This run uses the IHP SG13G2 PDK with a modified .lib file. The gates' delay, capacitance and power values were changed, so the results differ from those of the original IHP SG13G2. The other PDK files (.lef, .gds, wire RC) are unchanged.

<file path="src/rtl/regfile_rename.sv">
// Architectural register file with per-register rename tags.
// Resolves issuing operands to a value or a pending ROB tag; commit writes values and retires tags.
module regfile_rename #(
  parameter int ROB_WIDTH = 4
) (
  input  logic                 clk_in,
  input  logic                 rst_in,
  input  logic                 rdy_in,
  input  logic                 clear,
  input  logic                 dec_ready,
  input  logic [4:0]           rs1,
  input  logic [4:0]           rs2,
  input  logic [4:0]           rd,
  input  logic [ROB_WIDTH-1:0] issue_rob_id,
  output logic [31:0]          val1,
  output logic [ROB_WIDTH-1:0] dep1,
  output logic                 has_dep1,
  output logic [31:0]          val2,
  output logic [ROB_WIDTH-1:0] dep2,
  output logic                 has_dep2,
  output logic [ROB_WIDTH-1:0] search_rob_id_1,
  input  logic                 search_ready_1,
  input  logic [31:0]          search_val_1,
  output logic [ROB_WIDTH-1:0] search_rob_id_2,
  input  logic                 search_ready_2,
  input  logic [31:0]          search_val_2,
  input  logic                 commit_valid,
  input  logic [ROB_WIDTH-1:0] commit_rob_id,
  input  logic [4:0]           commit_reg_id,
  input  logic [31:0]          commit_val
);

  logic [31:0]          regs_q [32];
  logic [31:0]          regs_d [32];
  logic [31:0]          busy_q;
  logic [31:0]          busy_d;
  logic [ROB_WIDTH-1:0] tag_q  [32];
  logic [ROB_WIDTH-1:0] tag_d  [32];

  // Returns {has_dep, val}; priority: x0, idle reg, commit bypass, ROB search, pending.
  function automatic logic [32:0] resolve(
    input logic [4:0]           rs,
    input logic                 busy,
    input logic [ROB_WIDTH-1:0] tag,
    input logic [31:0]          rval,
    input logic                 s_rdy,
    input logic [31:0]          s_val,
    input logic                 c_vld,
    input logic [ROB_WIDTH-1:0] c_rob,
    input logic [31:0]          c_val
  );
    logic [32:0] res;
    if (rs == 5'd0)                 res = {1'b0, 32'd0};
    else if (!busy)                 res = {1'b0, rval};
    else if (c_vld && c_rob == tag) res = {1'b0, c_val};
    else if (s_rdy)                 res = {1'b0, s_val};
    else                            res = {1'b1, 32'd0};
    return res;
  endfunction

  logic [32:0] res1;
  logic [32:0] res2;

  always_comb begin
    res1 = resolve(rs1, busy_q[rs1], tag_q[rs1], regs_q[rs1], search_ready_1, search_val_1,
                   commit_valid, commit_rob_id, commit_val);
    res2 = resolve(rs2, busy_q[rs2], tag_q[rs2], regs_q[rs2], search_ready_2, search_val_2,
                   commit_valid, commit_rob_id, commit_val);
  end

  assign has_dep1        = res1[32];
  assign val1            = res1[31:0];
  assign dep1            = res1[32] ? tag_q[rs1] : '0;
  assign has_dep2        = res2[32];
  assign val2            = res2[31:0];
  assign dep2            = res2[32] ? tag_q[rs2] : '0;
  assign search_rob_id_1 = tag_q[rs1];
  assign search_rob_id_2 = tag_q[rs2];

  // Commit first so a same-cycle issue to the same rd overrides busy/tag.
  always_comb begin
    regs_d = regs_q;
    busy_d = busy_q;
    tag_d  = tag_q;
    if (commit_valid && commit_reg_id != 5'd0) begin
      regs_d[commit_reg_id] = commit_val;
      if (tag_q[commit_reg_id] == commit_rob_id) busy_d[commit_reg_id] = 1'b0;
    end
    if (clear) begin
      busy_d = '0;
    end else if (dec_ready && rd != 5'd0) begin
      busy_d[rd] = 1'b1;
      tag_d[rd]  = issue_rob_id;
    end
  end

  always_ff @(posedge clk_in) begin
    if (rst_in) begin
      busy_q <= '0;
      for (int i = 0; i < 32; i++) begin
        regs_q[i] <= '0;
        tag_q[i]  <= '0;
      end
    end else if (rdy_in) begin
      busy_q <= busy_d;
      for (int i = 0; i < 32; i++) begin
        regs_q[i] <= regs_d[i];
        tag_q[i]  <= tag_d[i];
      end
    end
  end

endmodule

</file>
<file path="config.mk">
export PLATFORM = ihp-sg13g2
export DESIGN_NAME = regfile_rename
export DESIGN_NICKNAME = d
export VERILOG_FILES = /design/src/rtl/regfile_rename.sv
export SDC_FILE = /design/constraint.sdc
export NUM_CORES = 2
export LEC_CHECK = 0
export BUFFER_PORTS_ARGS = -buffer_cell sg13g2_buf_1
export CAP_MARGIN = 30
export CORE_MARGIN = 20
export CORE_UTILIZATION = 25
export CTS_CLUSTER_SIZE = 5
export DETAILED_ROUTE_END_ITERATION = 8
export LIB_FILES = /design/modified/sg13g2_stdcell_typ_1p20V_25C.lib
export PLACE_DENSITY = 0.45
export SLEW_MARGIN = 10
export SYNTH_ARGS = -nofsm -noshare
export SYNTH_HDL_FRONTEND = slang
export SYNTH_SLANG_ARGS = --single-unit
</file>
<file path="constraint.sdc">
create_clock -name clk_in -period 2 [get_ports clk_in]
set_input_delay 0.2 -clock clk_in [delete_from_list [all_inputs] [get_ports clk_in]]
set_output_delay 0.2 -clock clk_in [all_outputs]
set_load 0.01 [all_outputs]
</file>
<file path="ihp-sg13g2_excerpts/config.mk">
# From ihp-sg13g2/config.mk (excerpt)
# The design's config.mk overrides what is set with ?=.
export DONT_USE_CELLS += \
sg13g2_lgcp_1 \
sg13g2_sighold \
sg13g2_slgcp_1 \
sg13g2_dfrbp_2
export CORE_MARGIN ?= 17.5
export PLACE_DENSITY ?= 0.65
export MIN_ROUTING_LAYER    ?= Metal2
export MAX_ROUTING_LAYER    ?= Metal5
</file>
<file path="ihp-sg13g2_excerpts/tech.lef">
# From ihp-sg13g2/lef/sg13g2_tech.lef (excerpt)
LAYER Metal1
  TYPE ROUTING ;
  DIRECTION HORIZONTAL ;
  PITCH 0.42 ;
  WIDTH 0.16 ;
END Metal1
LAYER Metal2
  TYPE ROUTING ;
  DIRECTION VERTICAL ;
  PITCH 0.48 ;
  WIDTH 0.20 ;
END Metal2
LAYER Metal3
  TYPE ROUTING ;
  DIRECTION HORIZONTAL ;
  PITCH 0.42 ;
  WIDTH 0.20 ;
END Metal3
LAYER Metal4
  TYPE ROUTING ;
  DIRECTION VERTICAL ;
  PITCH 0.48 ;
  WIDTH 0.20 ;
END Metal4
LAYER Metal5
  TYPE ROUTING ;
  DIRECTION HORIZONTAL ;
  PITCH 0.42 ;
  WIDTH 0.20 ;
END Metal5
# From ihp-sg13g2/lef/sg13g2_stdcell.lef (excerpt)
SITE CoreSite
  CLASS CORE ;
  SIZE 0.48 BY 3.78 ;
END CoreSite
</file>
<file path="ihp-sg13g2_excerpts/setRC.tcl">
# From ihp-sg13g2/setRC.tcl (excerpt)
# Resistance in kohm and capacitance in pF, per um of wire. Final timing uses extracted values instead.
set_layer_rc -layer Metal2 -resistance 2.53519E-03 -capacitance 1.69121E-04
set_layer_rc -layer Metal3 -resistance 1.54329E-03 -capacitance 1.82832E-04
set_layer_rc -layer Metal4 -resistance 6.31424E-04 -capacitance 1.66454E-04
set_layer_rc -layer Metal5 -resistance 6.84051E-04 -capacitance 8.57431E-05
set_wire_rc -signal -resistance 2.07259E-03 -capacitance 1.73072E-04
set_wire_rc -clock -resistance 2.48603E-03 -capacitance 1.44812E-04
</file>
<file path="ihp-sg13g2_excerpts/modified/cells.lib">
/* Modified .lib (not the original IHP SG13G2 values) */
/* Excerpt of the modified library that the flow read. Cells: for some kinds of gate, the type with
   the most instances after synthesis. It also covers part of the worst setup path after synthesis.
   Some of that path's arcs have their delay table, with only the index points near the path's slews
   and loads. Of an arc's conditions, only those that set its delay on the path are kept. The other
   tables are samples, cut to their first index points. Other cells, attributes and tables are
   omitted. */
/* /design/modified/sg13g2_stdcell_typ_1p20V_25C.lib (modified) */
library (sg13g2_stdcell_typ_1p20V_25C) {
  delay_model : table_lookup;
  capacitive_load_unit (1,pf);
  leakage_power_unit : "1pW";
  time_unit : "1ns";
  voltage_unit : "1V";
  nom_voltage : 1.2;
  power_lut_template (POWER_7x7ds1) {
    variable_1 : input_transition_time;
    variable_2 : total_output_net_capacitance;
  }
  lu_table_template (TIMING_DELAY_7x7ds1) {
    variable_1 : input_net_transition;
    variable_2 : total_output_net_capacitance;
  }
  power_lut_template (passive_POWER_7x1ds1) {
    variable_1 : input_transition_time;
  }
  cell (sg13g2_a21oi_1) {
    area : 9.072;
    cell_leakage_power : 137.372;
    pin (Y) {
      direction : "output";
      function : "!((A1*A2)+B1)";
    }
    pin (A1) {
      direction : "input";
      capacitance : 0.00313448;
      rise_capacitance : 0.00310536;
      fall_capacitance : 0.0031636;
    }
    pin (A2) {
      direction : "input";
      capacitance : 0.00317147;
      rise_capacitance : 0.00321965;
      fall_capacitance : 0.00312329;
    }
    pin (B1) {
      direction : "input";
      capacitance : 0.00299342;
      rise_capacitance : 0.00306675;
      fall_capacitance : 0.0029201;
    }
  }
  cell (sg13g2_a22oi_1) {
    area : 10.8486;
    pin (Y) {
      direction : "output";
      function : "!((A1*A2)+(B1*B2))";
      timing () {
        related_pin : "A2";
        timing_sense : negative_unate;
        timing_type : combinational;
        when : "(A1 * B1)";
        cell_rise (TIMING_DELAY_7x7ds1) {
          index_1 ("0.0186, 0.0966");
          index_2 ("0.001, 0.0234");
          values ( \
            "0.0583218, 0.182561", \
            "0.0868653, 0.214653" \
          );
        }
      }
      timing () {
        related_pin : "B2";
        timing_sense : negative_unate;
        timing_type : combinational;
        when : "(A1 * !A2)";
        cell_rise (TIMING_DELAY_7x7ds1) {
          index_1 ("0.0186, 0.0966");
          index_2 ("0.001, 0.0234");
          values ( \
            "0.046433, 0.172227", \
            "0.0728824, 0.20582" \
          );
        }
      }
    }
    pin (A1) {
      direction : "input";
      capacitance : 0.00322775;
      rise_capacitance : 0.00320379;
      fall_capacitance : 0.00325172;
    }
    pin (A2) {
      direction : "input";
      capacitance : 0.00321952;
      rise_capacitance : 0.00327294;
      fall_capacitance : 0.0031661;
    }
    pin (B1) {
      direction : "input";
      capacitance : 0.00315938;
      rise_capacitance : 0.00330205;
      fall_capacitance : 0.00301673;
    }
    pin (B2) {
      direction : "input";
      capacitance : 0.00313601;
      rise_capacitance : 0.00320194;
      fall_capacitance : 0.00307008;
    }
  }
  cell (sg13g2_and2_1) {
    area : 9.072;
    cell_leakage_power : 236.689;
    pin (X) {
      direction : "output";
      function : "(A*B)";
      timing () {
        related_pin : "A";
        timing_sense : positive_unate;
        timing_type : combinational;
        cell_rise (TIMING_DELAY_7x7ds1) {
          index_1 ("0.0186, 0.0966");
          index_2 ("0.001, 0.0234, 0.039");
          values ( \
            "0.0384525, 0.0783476, 0.103695", \
            "0.0571226, 0.0975821, 0.122886" \
          );
        }
      }
    }
    pin (A) {
      direction : "input";
      capacitance : 0.00381384;
      rise_capacitance : 0.00381655;
      fall_capacitance : 0.00381111;
    }
    pin (B) {
      direction : "input";
      capacitance : 0.00380418;
      rise_capacitance : 0.00388425;
      fall_capacitance : 0.00372411;
    }
  }
  cell (sg13g2_buf_1) {
    area : 7.2576;
    cell_leakage_power : 100.388;
    pin (X) {
      direction : "output";
      function : "A";
    }
    pin (A) {
      direction : "input";
      capacitance : 0.00255763;
      rise_capacitance : 0.00259078;
      fall_capacitance : 0.00252448;
    }
  }
  cell (sg13g2_buf_8) {
    area : 23.5872;
    pin (X) {
      direction : "output";
      function : "A";
      timing () {
        related_pin : "A";
        timing_sense : positive_unate;
        timing_type : combinational;
        cell_rise (TIMING_DELAY_7x7ds1) {
          index_1 ("0.0186, 0.0966, 0.174");
          index_2 ("0.001, 0.1872");
          values ( \
            "0.0575465, 0.132572", \
            "0.0964889, 0.172726", \
            "0.121824, 0.200084" \
          );
        }
      }
    }
    pin (A) {
      direction : "input";
      capacitance : 0.00967933;
      rise_capacitance : 0.009841;
      fall_capacitance : 0.00951767;
    }
  }
  cell (sg13g2_dfrbpq_1) {
    area : 48.9888;
    cell_leakage_power : 469.675;
    pin (Q) {
      direction : "output";
      function : "IQ";
      timing () {
        related_pin : "CLK";
        timing_sense : non_unate;
        timing_type : rising_edge;
        cell_rise (TIMING_DELAY_7x7ds1) {
          index_1 ("0.0186, 0.0966");
          index_2 ("0.001, 0.0234");
          values ( \
            "0.0890978, 0.126287", \
            "0.110513, 0.14803" \
          );
        }
      }
    }
    pin (CLK) {
      direction : "input";
      capacitance : 0.00362828;
      rise_capacitance : 0.00388985;
      fall_capacitance : 0.00332312;
      internal_power () {
        rise_power (passive_POWER_7x1ds1) {
          index_1 ("0.0186, 0.0966");
          values ( \
            "0.00972118, 0.00938124" \
          );
        }
      }
    }
    pin (D) {
      direction : "input";
      capacitance : 0.0018597;
      rise_capacitance : 0.00184648;
      fall_capacitance : 0.00187293;
    }
    pin (RESET_B) {
      direction : "input";
      capacitance : 0.00666352;
      rise_capacitance : 0.00667653;
      fall_capacitance : 0.00665268;
    }
    ff (IQ,IQN) {
      clear : "RESET_B'";
      clocked_on : "CLK";
      next_state : "D";
    }
  }
  cell (sg13g2_inv_1) {
    area : 5.4432;
    cell_leakage_power : 70.5636;
    pin (Y) {
      direction : "output";
      function : "!(A)";
      timing () {
        related_pin : "A";
        timing_sense : negative_unate;
        timing_type : combinational;
        cell_rise (TIMING_DELAY_7x7ds1) {
          index_1 ("0.0186, 0.0966");
          index_2 ("0.001, 0.0234");
          values ( \
            "0.013984, 0.0577299", \
            "0.0270867, 0.0866177" \
          );
        }
      }
    }
    pin (A) {
      direction : "input";
      capacitance : 0.00338359;
      rise_capacitance : 0.00344466;
      fall_capacitance : 0.00332254;
    }
  }
  cell (sg13g2_mux2_1) {
    area : 18.144;
    pin (X) {
      direction : "output";
      function : "(!S*A0)+(S*A1)";
      timing () {
        related_pin : "S";
        timing_sense : negative_unate;
        timing_type : combinational;
        when : "(A0 * !A1)";
        cell_fall (TIMING_DELAY_7x7ds1) {
          index_1 ("0.0186, 0.0966");
          index_2 ("0.001, 0.0234");
          values ( \
            "0.0900946, 0.133045", \
            "0.111795, 0.154698" \
          );
        }
      }
    }
    pin (A0) {
      direction : "input";
      capacitance : 0.00280836;
      rise_capacitance : 0.00285124;
      fall_capacitance : 0.00276546;
    }
    pin (A1) {
      direction : "input";
      capacitance : 0.00291346;
      rise_capacitance : 0.00295617;
      fall_capacitance : 0.00287074;
    }
    pin (S) {
      direction : "input";
      capacitance : 0.00510081;
      rise_capacitance : 0.00514756;
      fall_capacitance : 0.00505407;
    }
  }
  cell (sg13g2_mux4_1) {
    area : 38.1024;
    cell_leakage_power : 799.757;
    pin (X) {
      direction : "output";
      function : "(A0*(!S0*!S1))+(A1*(S0*!S1))+(A2*(!S0*S1))+(A3*(S0*S1))";
      timing () {
        related_pin : "S1";
        timing_sense : negative_unate;
        timing_type : combinational;
        when : "(A0 * !A2 * !S0)";
        cell_fall (TIMING_DELAY_7x7ds1) {
          index_1 ("0.0186, 0.0966, 0.174");
          index_2 ("0.001, 0.0234, 0.039");
          values ( \
            "0.0699205, 0.122021, 0.147651", \
            "0.092144, 0.143428, 0.169142", \
            "0.106258, 0.157239, 0.182708" \
          );
        }
      }
      internal_power () {
        related_pin : "S1";
        rise_power (POWER_7x7ds1) {
          index_1 ("0.0186, 0.0966, 0.174");
          index_2 ("0.001, 0.0234, 0.039");
          values ( \
            "0.00535426, 0.00556968, 0.00560259", \
            "0.00556551, 0.00582643, 0.00584357", \
            "0.00576131, 0.00595866, 0.0060105" \
          );
        }
      }
    }
    pin (A0) {
      direction : "input";
      capacitance : 0.00281022;
      rise_capacitance : 0.00285414;
      fall_capacitance : 0.00276631;
    }
    pin (A1) {
      direction : "input";
      capacitance : 0.00278734;
      rise_capacitance : 0.00282856;
      fall_capacitance : 0.00274613;
    }
    pin (A2) {
      direction : "input";
      capacitance : 0.00280886;
      rise_capacitance : 0.00285103;
      fall_capacitance : 0.00276669;
    }
    pin (A3) {
      direction : "input";
      capacitance : 0.00287124;
      rise_capacitance : 0.00291222;
      fall_capacitance : 0.00283024;
    }
    pin (S0) {
      direction : "input";
      capacitance : 0.00833127;
      rise_capacitance : 0.00992897;
      fall_capacitance : 0.00673357;
    }
    pin (S1) {
      direction : "input";
      capacitance : 0.00506823;
      rise_capacitance : 0.00512403;
      fall_capacitance : 0.00501243;
    }
  }
  cell (sg13g2_nand2_1) {
    area : 7.2576;
    cell_leakage_power : 83.683;
    pin (Y) {
      direction : "output";
      function : "!(A*B)";
      internal_power () {
        related_pin : "B";
        rise_power (POWER_7x7ds1) {
          index_1 ("0.0186, 0.0966, 0.174");
          index_2 ("0.001, 0.0234, 0.039");
          values ( \
            "0.00145779, 0.00156805, 0.00154961", \
            "0.00134379, 0.00146632, 0.0014702", \
            "0.00143073, 0.00142023, 0.00144797" \
          );
        }
      }
    }
    pin (A) {
      direction : "input";
      capacitance : 0.00360741;
      rise_capacitance : 0.00365955;
      fall_capacitance : 0.00355528;
    }
    pin (B) {
      direction : "input";
      capacitance : 0.00372265;
      rise_capacitance : 0.00387004;
      fall_capacitance : 0.00357525;
    }
  }
  cell (sg13g2_nand4_1) {
    area : 10.8864;
    pin (Y) {
      direction : "output";
      function : "!(A*B*C*D)";
      timing () {
        related_pin : "A";
        timing_sense : negative_unate;
        timing_type : combinational;
        cell_rise (TIMING_DELAY_7x7ds1) {
          index_1 ("0.0186, 0.0966, 0.174");
          index_2 ("0.001, 0.0234, 0.039");
          values ( \
            "0.0182604, 0.0608041, 0.0897726", \
            "0.035192, 0.0897787, 0.119622", \
            "0.043598, 0.112884, 0.146056" \
          );
        }
      }
    }
    pin (A) {
      direction : "input";
      capacitance : 0.00358879;
      rise_capacitance : 0.00362809;
      fall_capacitance : 0.00354947;
    }
    pin (B) {
      direction : "input";
      capacitance : 0.00376292;
      rise_capacitance : 0.00388373;
      fall_capacitance : 0.00364211;
    }
    pin (C) {
      direction : "input";
      capacitance : 0.00378634;
      rise_capacitance : 0.00392303;
      fall_capacitance : 0.00364965;
    }
    pin (D) {
      direction : "input";
      capacitance : 0.00374917;
      rise_capacitance : 0.00390159;
      fall_capacitance : 0.00359677;
    }
  }
  cell (sg13g2_nor2_1) {
    area : 7.2576;
    cell_leakage_power : 80.4358;
    pin (Y) {
      direction : "output";
      function : "!(A+B)";
      timing () {
        related_pin : "A";
        timing_sense : negative_unate;
        timing_type : combinational;
        cell_rise (TIMING_DELAY_7x7ds1) {
          index_1 ("0.0186, 0.0966");
          index_2 ("0.001, 0.0234");
          values ( \
            "0.0268467, 0.110667", \
            "0.0419908, 0.130586" \
          );
        }
      }
    }
    pin (A) {
      direction : "input";
      capacitance : 0.00310149;
      rise_capacitance : 0.00307242;
      fall_capacitance : 0.00313056;
    }
    pin (B) {
      direction : "input";
      capacitance : 0.00297744;
      rise_capacitance : 0.00305263;
      fall_capacitance : 0.00290225;
    }
  }
  cell (sg13g2_o21ai_1) {
    area : 9.072;
    cell_leakage_power : 134.238;
    pin (Y) {
      direction : "output";
      function : "!((A1+A2)*B1)";
      timing () {
        related_pin : "A1";
        timing_sense : negative_unate;
        timing_type : combinational;
        cell_rise (TIMING_DELAY_7x7ds1) {
          index_1 ("0.0186, 0.0966");
          index_2 ("0.001, 0.0234");
          values ( \
            "0.0507995, 0.169957", \
            "0.0724647, 0.194584" \
          );
        }
      }
    }
    pin (A1) {
      direction : "input";
      capacitance : 0.00404586;
      rise_capacitance : 0.00415702;
      fall_capacitance : 0.0039347;
    }
    pin (A2) {
      direction : "input";
      capacitance : 0.00400872;
      rise_capacitance : 0.00423305;
      fall_capacitance : 0.00378439;
    }
    pin (B1) {
      direction : "input";
      capacitance : 0.00385156;
      rise_capacitance : 0.00395954;
      fall_capacitance : 0.00374357;
    }
  }
  cell (sg13g2_or2_1) {
    area : 9.072;
    cell_leakage_power : 99.9586;
    pin (X) {
      direction : "output";
      function : "(A+B)";
      timing () {
        related_pin : "A";
        timing_sense : positive_unate;
        timing_type : combinational;
        cell_rise (TIMING_DELAY_7x7ds1) {
          index_1 ("0.0186, 0.0966");
          index_2 ("0.001, 0.0234, 0.039");
          values ( \
            "0.0343837, 0.074628, 0.101122", \
            "0.0570535, 0.0976171, 0.124144" \
          );
        }
      }
    }
    pin (A) {
      direction : "input";
      capacitance : 0.00254281;
      rise_capacitance : 0.00253308;
      fall_capacitance : 0.00255254;
    }
    pin (B) {
      direction : "input";
      capacitance : 0.00236603;
      rise_capacitance : 0.00241943;
      fall_capacitance : 0.00231263;
    }
  }
  cell (sg13g2_tiehi) {
    area : 7.2576;
    cell_leakage_power : 48.1949;
    pin (L_HI) {
      direction : "output";
      function : "1";
    }
  }
  cell (sg13g2_xnor2_1) {
    area : 14.5152;
    cell_leakage_power : 175.29;
    pin (Y) {
      direction : "output";
      function : "!(A^B)";
      timing () {
        related_pin : "B";
        timing_sense : positive_unate;
        timing_type : combinational;
        when : "A";
        cell_fall (TIMING_DELAY_7x7ds1) {
          index_1 ("0.0966, 0.174, 0.3294");
          index_2 ("0.001, 0.0234");
          values ( \
            "0.102918, 0.195645", \
            "0.123501, 0.217372", \
            "0.153009, 0.249494" \
          );
        }
      }
    }
    pin (A) {
      direction : "input";
      capacitance : 0.0081516;
      rise_capacitance : 0.00819972;
      fall_capacitance : 0.00810347;
    }
    pin (B) {
      direction : "input";
      capacitance : 0.00737805;
      rise_capacitance : 0.00740893;
      fall_capacitance : 0.00734716;
    }
  }
}
</file>
Results with the modified .lib:
; ---- After elaboration in Yosys (flattened, before gate mapping)
; Index checks and enable logic that the tools add are counted.
[word_totals]
register_bits = 1184
out_inout_bits = 82
[classes]
order_cmp = 12
eq_ne = 3
muxes = 43
bitwise_logic = 8
n_reduce_logical = 14
[op_table]
columns = operator, count
row1 = bitwise mux 1024 bit, 1
row2 = binary-select mux 32 bit (select 5 bit), 2
row3 = 2-to-1 mux 32 bit, 9
row4 = 2-to-1 mux 33 bit, 8
row5 = demux 32 bit (select 5 bit), 1
row6 = bitwise mux 128 bit, 1
row7 = binary-select mux 4 bit (select 5 bit), 3
row8 = 2-to-1 mux 4 bit, 9
row9 = bitwise AND 32 bit, 1
row10 = NOT 32 bit, 1
row11 = bitwise OR 32 bit, 1
row12 = "greater-or-equal comparator 6 bit, second input constant", 4
row13 = "less-than comparator 5 x 6 -> 1 bit, second input constant", 4
row14 = NOT 5 -> 6 bit, 4
row15 = demux 4 bit (select 5 bit), 1
row16 = == test 4 bit, 3
row17 = "less-than comparator 6 x 1 -> 1 bit, second input constant", 2
row18 = binary-select mux 1 bit (select 5 bit), 2
row19 = demux 1 bit (select 5 bit), 2
row20 = "greater-or-equal comparator 5 x 1 -> 1 bit, second input constant", 2
row21 = zero test 5 bit, 2
row22 = nonzero test 5 bit, 2
row23 = logical AND 1 bit, 8
row24 = 2-to-1 mux 1 bit, 4
row25 = 3 further kinds, 3

; ---- Longest topological paths before layout
[logic_depth]
word_depth = 11
depth_mapped = 13

; ---- Worst setup path before layout
; No wires, ideal clock.
[synth_path]
path_type = input to output
start = input rs2[0]
end = output val2[10]
arrival_time_ps = 1479
path_slack_ps = 321
stages = 13
path_cell_list = buf_8 buf_8 buf_4 mux4_1 mux2_1 a22oi_1 nand4_1 xnor2_1 nand4_1 buf_4 buf_8 mux2_1 a22oi_1
[synth_via]
elab_chain_len = 9
[synth_rtl]
columns = element, line
row1 = start: declaration, 12  ; input logic [4:0] rs2,
row2 = NOT 5 -> 6 bit, -
row3 = binary-select mux 4 bit (select 5 bit), -
row4 = 2-to-1 mux 4 bit (2 in a row), -
row5 = net search_rob_id_2[1], 24  ; output logic [ROB_WIDTH-1:0] search_rob_id_2,
row6 = == test 4 bit, 55  ; else if (c_vld && c_rob == tag) res = {1'b0, c_val};
row7 = logical AND 1 bit, 55
row8 = 2-to-1 mux 33 bit, 55
row9 = 2-to-1 mux 33 bit, 54  ; else if (!busy) res = {1'b0, rval};
row10 = 2-to-1 mux 33 bit, 53  ; if (rs == 5'd0) res = {1'b0, 32'd0};
row11 = end: declaration, 18  ; output logic [31:0] val2,
; The timed path passes the listed nets, and every way through them passes these cells. The select of a mux whose other input is x is not followed.

; ---- Final worst setup path
[layout_path]
start = input rs1[0]
end = output val1[3]
[layout_via]
elab_chain_len = 9
[layout_rtl]
columns = element, line
row1 = start: declaration, 11  ; input logic [4:0] rs1,
row2 = NOT 5 -> 6 bit (implied by the code), 65  ; res1 = resolve(rs1, busy_q[rs1], tag_q[rs1], regs_q[rs1], search_ready_1, search_val_1,
row3 = binary-select mux 4 bit (select 5 bit), 65
row4 = 2-to-1 mux 4 bit (implied by the code) (2 in a row), 65
row5 = == test 4 bit, 55
row6 = logical AND 1 bit, 55
row7 = 2-to-1 mux 33 bit, 55
row8 = 2-to-1 mux 33 bit, 54
row9 = 2-to-1 mux 33 bit *, 53
row10 = end: declaration, 15  ; output logic [31:0] val1,
; Every way passes the cells marked *; elsewhere a longest branch is shown, timed or not. The select of a mux whose other input is x is not followed.

; ---- Cells and area after synthesis, for the excerpt's cell types
[synth_cells_by_type]
columns = cell, count, area_um2
row1 = nand2_1, 2300, 16692.5
row2 = dfrbpq_1, 1148, 56239.1
row3 = a21oi_1, 1117, 10133.4
row4 = mux4_1, 617, 23509.2
row5 = buf_1, 406, 2946.6
row6 = o21ai_1, 184, 1669.2
row7 = mux2_1, 156, 2830.5
row8 = inv_1, 134, 729.4
row9 = a22oi_1, 116, 1258.4
row10 = nor2_1, 68, 493.5
row11 = and2_1, 52, 471.7
row12 = buf_8, 30, 707.6
row13 = nand4_1, 13, 141.5
row14 = or2_1, 6, 54.4
row15 = xnor2_1, 5, 72.6
row16 = tiehi, 1, 7.3
row17 = other types (19), 916, 9935.7
row18 = all cells, 7269, 127892.7

; ---- Cell delays on the worst setup path before layout
; No wires, ideal clock.
[synth_path_start]
path_type = input to output
port_arrival_ns = 0.2000
[synth_path_arcs]
columns = cell, arc, edge_in_out, input_transition_ns, fanout, output_load_pF, cell_delay_ns, t_out_ns
row1 = buf_8, A->X, rise->rise, 0.0000, 4, 0.0320, 0.0607, 0.2607
row2 = buf_8, A->X, rise->rise, 0.0294, 10, 0.0834, 0.0962, 0.3569
row3 = buf_4, A->X, rise->rise, 0.0562, 10, 0.0562, 0.1405, 0.4974
row4 = mux4_1, S1->X, rise->fall, 0.0745, 1, 0.0029, 0.0902, 0.5875
row5 = mux2_1, A1->X, fall->fall, 0.0248, 1, 0.0031, 0.0692, 0.6567
row6 = a22oi_1, B2->Y, fall->rise, 0.0231, 1, 0.0039, 0.0643, 0.7210
row7 = nand4_1, D->Y, rise->fall, 0.0744, 3, 0.0196, 0.1684, 0.8894
row8 = xnor2_1, B->Y, fall->fall, 0.1642, 1, 0.0036, 0.1316, 1.0210
row9 = nand4_1, A->Y, fall->rise, 0.0492, 1, 0.0044, 0.0320, 1.0530
row10 = buf_4, A->X, rise->rise, 0.0312, 6, 0.0437, 0.1160, 1.1689
row11 = buf_8, A->X, rise->rise, 0.0618, 10, 0.0515, 0.0996, 1.2686
row12 = mux2_1, S->X, rise->fall, 0.0416, 1, 0.0032, 0.1007, 1.3692
row13 = a22oi_1, A2->Y, fall->rise, 0.0234, 1, 0.0100, 0.1101, 1.4793
[synth_capture]
arrival_time_ns = 1.4793
required_time_ns = 1.8000
path_slack_ns = 0.3207

Results with the modified .lib:
==> flow_summary_export.csv <==
group,metric,value,unit
status,status,"complete, but fails checks",
status,violations,"max-fanout violations, negative setup slack",
setup_path,cp.required,1.80,ns
cells_and_area,fin_nets,9760,
cells_and_area,drive_above_1_share,12.87,%
place,gp_congestion,0.5261,
grt,first_global_vias,62920,
setup_path,crit_family,"buffers and inverters",
setup_path,cp_num_buf_inv,7,
clocking,cts.sink_count,1148,
drt,drtIter0Drc,4238,
logic_synthesis,synth_flop_cell,"dfrbpq_1",
timing,finalMaxSlewViolations,0,
power_and_ir_drop,leakage,19.17,uW
timing,setup_violations,74,
setup_path,cpPeakStageDelay,0.27,ns
power_and_ir_drop,vdd_drop_max,0.01709,V
cells_and_area,multi_input_area,62510,um^2
floorplanning,ioPinCount,214,
clocking,h-tree-depth,6,
drt,wl_per_cell,45.58,um
cells_and_area,fillCellCount,32950,
cells_and_area,syn_to_final_growth,27.41,%
floorplanning,die_w,755.3,um
timing,slew_headroom,76.49,%
drt,remaining_drc_errors,0,
drt,final_antenna_net_count,0,
timing,worst_pin_slew,0.5895,ns
drt,via_per_inst,6.512,
clocking,clkTransAtPathRegs,0.02,ns
drt,firstDrtPassIters,5,
worst_hold_path,worstHoldPathType,"input port to flop",
setup_path,cp_max_fo,8,
floorplanning,dieHeight,755.3,um
floorplanning,rows,188,
timing,drv_fanout,1,
cells_and_area,post_layout_nonfiller_instances,9657,
setup_path,worst_path_max_delay_cell,"a221oi_1",
grt,grt_max_degree,17,
timing,fin_skew,0.01473,ns
logic_synthesis,netlist_area,127900,um^2
logic_synthesis,yosysSeqAreaShare,43.97,%
cells_and_area,regArea,56290,um^2
logic_synthesis,synth-seq-cells,1148,
place,port_buffers,213,
cells_and_area,layout_commonest_cell,"nand2_1",
drt,vias,62890,
setup_path,cp_data_arrival_time,2.20,ns
floorplanning,nWellTaps,0,
drt,wl,440200,um
floorplanning,die_area,570400,um^2
timing,fin_setup_tns,-20.91,ns
cells_and_area,fin_area,163000,um^2
place,hpwl,344200,um
grt,grt.total_usage,9.647,%
run,maxCapViolCount,0,
logic_synthesis,ys.warnings.count,1,
cells_and_area,final_util,32.08,%
place,dpl.cell_count,9248,
floorplanning,start_util,25.18,%
power_and_ir_drop,p_per_area,353.6,nW/um^2
logic_synthesis,synth.distinct_cells,35,
timing,final-hold-violation-count,0,
setup_path,worst-setup-path-type,"input port to output port",
grt,grt_pass1_wl,601100,um
clocking,ctsRootBufferMaster,"buf_16",
grt,antenna_found_initial,1,
floorplanning,core,507900,um^2
cells_and_area,final_cell_mix,"nand2_1, tiehi, dfrbpq_1",
timing,setup_slack,-0.4013,ns
clocking,cts_made_buffers,311,
clocking,cts_buffer_depth,4,
timing,finalCritPeriodShare,120.1,%
grt,gr-total-overflow,0,
place,dpl_cell_area,146000,um^2
timing,fin_crit,2.401,ns
timing,rsz0062_at_grt,"yes",
setup_path,crit_chain,"buf_1 > buf_4 > buf_8 > buf_1 > mux2_1 > nor2b_1 > nor4_1 > a221oi_1 > xor2_1 > and4_2 > buf_16 > buf_8 > a21oi_2 > a221oi_1 > buf_2",
clocking,cts_tree,"built",
logic_synthesis,netlist_instances,7269,
timing,max_freq,416.4,MHz
logic_synthesis,synth_area_per_cell,17.59,um^2
setup_path,cp-start-kind,"input port",
setup_path,cp-end-kind,"output port",
clocking,clock_latency,0.48,ns
[registers in the layout, summed over array words and instances, names as in the netlist]
name / count
regs_q: 992
tag_q: 124
busy_q: 32
[tightest hold or removal path: cells and delay by family]
kind,cells,cell delay [ns]
buf+inv,2,0.29
compound gates,1,0.05
simple gates,1,0.05
[metrics by stage]
step | hold slack [ns] | power, uW | worst slack (ns)
finish | 0.1494 | 57620 | -0.4013
global route | 0.06299 | 59010 | -0.6391
CTS | 0.03298 | 57570 | -0.5403
detailed placement | 0.1854 | 31960 | -0.6566
global placement | 0.1846 | 31950 | -0.4798
floorplan | 0.1563 | 30330 | 0.3207
[repair_timing]
| item | in CTS | in global routing |
|---|---|---|
| setup buffers | 39 | 7 |
| endpoints found under the setup margin | 74 | 76 |
| pin swaps | 41 | 16 |
| hold buffers | 36 | 1 |
| gates resized for setup | 155 | 24 |
| endpoints found under the hold margin | 105 | 1 |
[cells in the mapped netlist, types with 6 or more instances]
master    instances  share of area (%)
a21o_1            9              0.089
a21oi_1        1117                7.9
a21oi_2          31               0.35
a221oi_1        100                1.1
a22oi_1         116               0.98
and2_1           52               0.37
buf_1           406                2.3
buf_2           327                2.3
buf_4           110                1.2
buf_8            30               0.55
dfrbpq_1       1148                 44
inv_1           134               0.57
mux2_1          156                2.2
mux4_1          617                 18
nand2_1        2300                 13
nand2b_1        180                1.3
nand3_1          67               0.48
nand4_1          13               0.11
nor2_1           68               0.39
nor2b_1          32               0.23
nor3_1           27               0.19
nor4_1            8              0.068
o21ai_1         184                1.3
or2_1             6              0.043
[path summary, 6_finish.rpt]
check,start,end,slack [ns],cells past startpoint
worst max-delay path,rs1[0],val1[3],-0.40,15
worst min-delay path,commit_val[24],regs_q[344],0.15,4
worst max register to register,tag_q[5],busy_q[8],0.37,10
worst min register to register,regs_q[907],regs_q[907],0.19,2
[per-layer routing]
layer	vias to the layer above	part of all wire [%]	wire length, um	track usage, %
Metal5	-	0.34	1498	0.1211
Metal4	47	3.3	14680	0.1936
Metal3	1782	49	215500	17.24
Metal2	30520	47	208500	21.33
Metal1	30540	-	-	-
[report_power, final]
part | switching (uW) | total (uW) | internal, uW
combinational | 2740 | 4350 | 1610
sequential | 49.3 | 27500 | 27500
clock | 11300 | 25700 | 14400
[final cells by class]
cell class,count,area share (%)
repair buffers,1777,12.13
tie cells,1148,5.113
clock inverters,1,0.004454
clock buffers,337,9.380
multi-input cells,5107,38.36
inverters,135,0.4532
flip-flops and latches,1148,34.54
diodes,4,0.01336
[cell families (layout without fill, tap and decap cells)]
| kind of cell | count (synthesis) | after routing | synth area share (%) |
|---|---|---|---|
| AND/OR/NAND/NOR | 2768 | 2768 | 16.36 |
| buffers and inverters | 1013 | 2250 | 7.179 |
| XOR/XNOR | 9 | 9 | 0.1021 |
| AO/OA/AOI/OAI | 1557 | 1557 | 11.79 |
| flip-flops | 1148 | 1148 | 43.97 |
| multiplexers | 773 | 773 | 20.60 |
| other | 1 | 1152 | 0.005675 |
No activity file was read; power rests on OpenSTA's default activity.
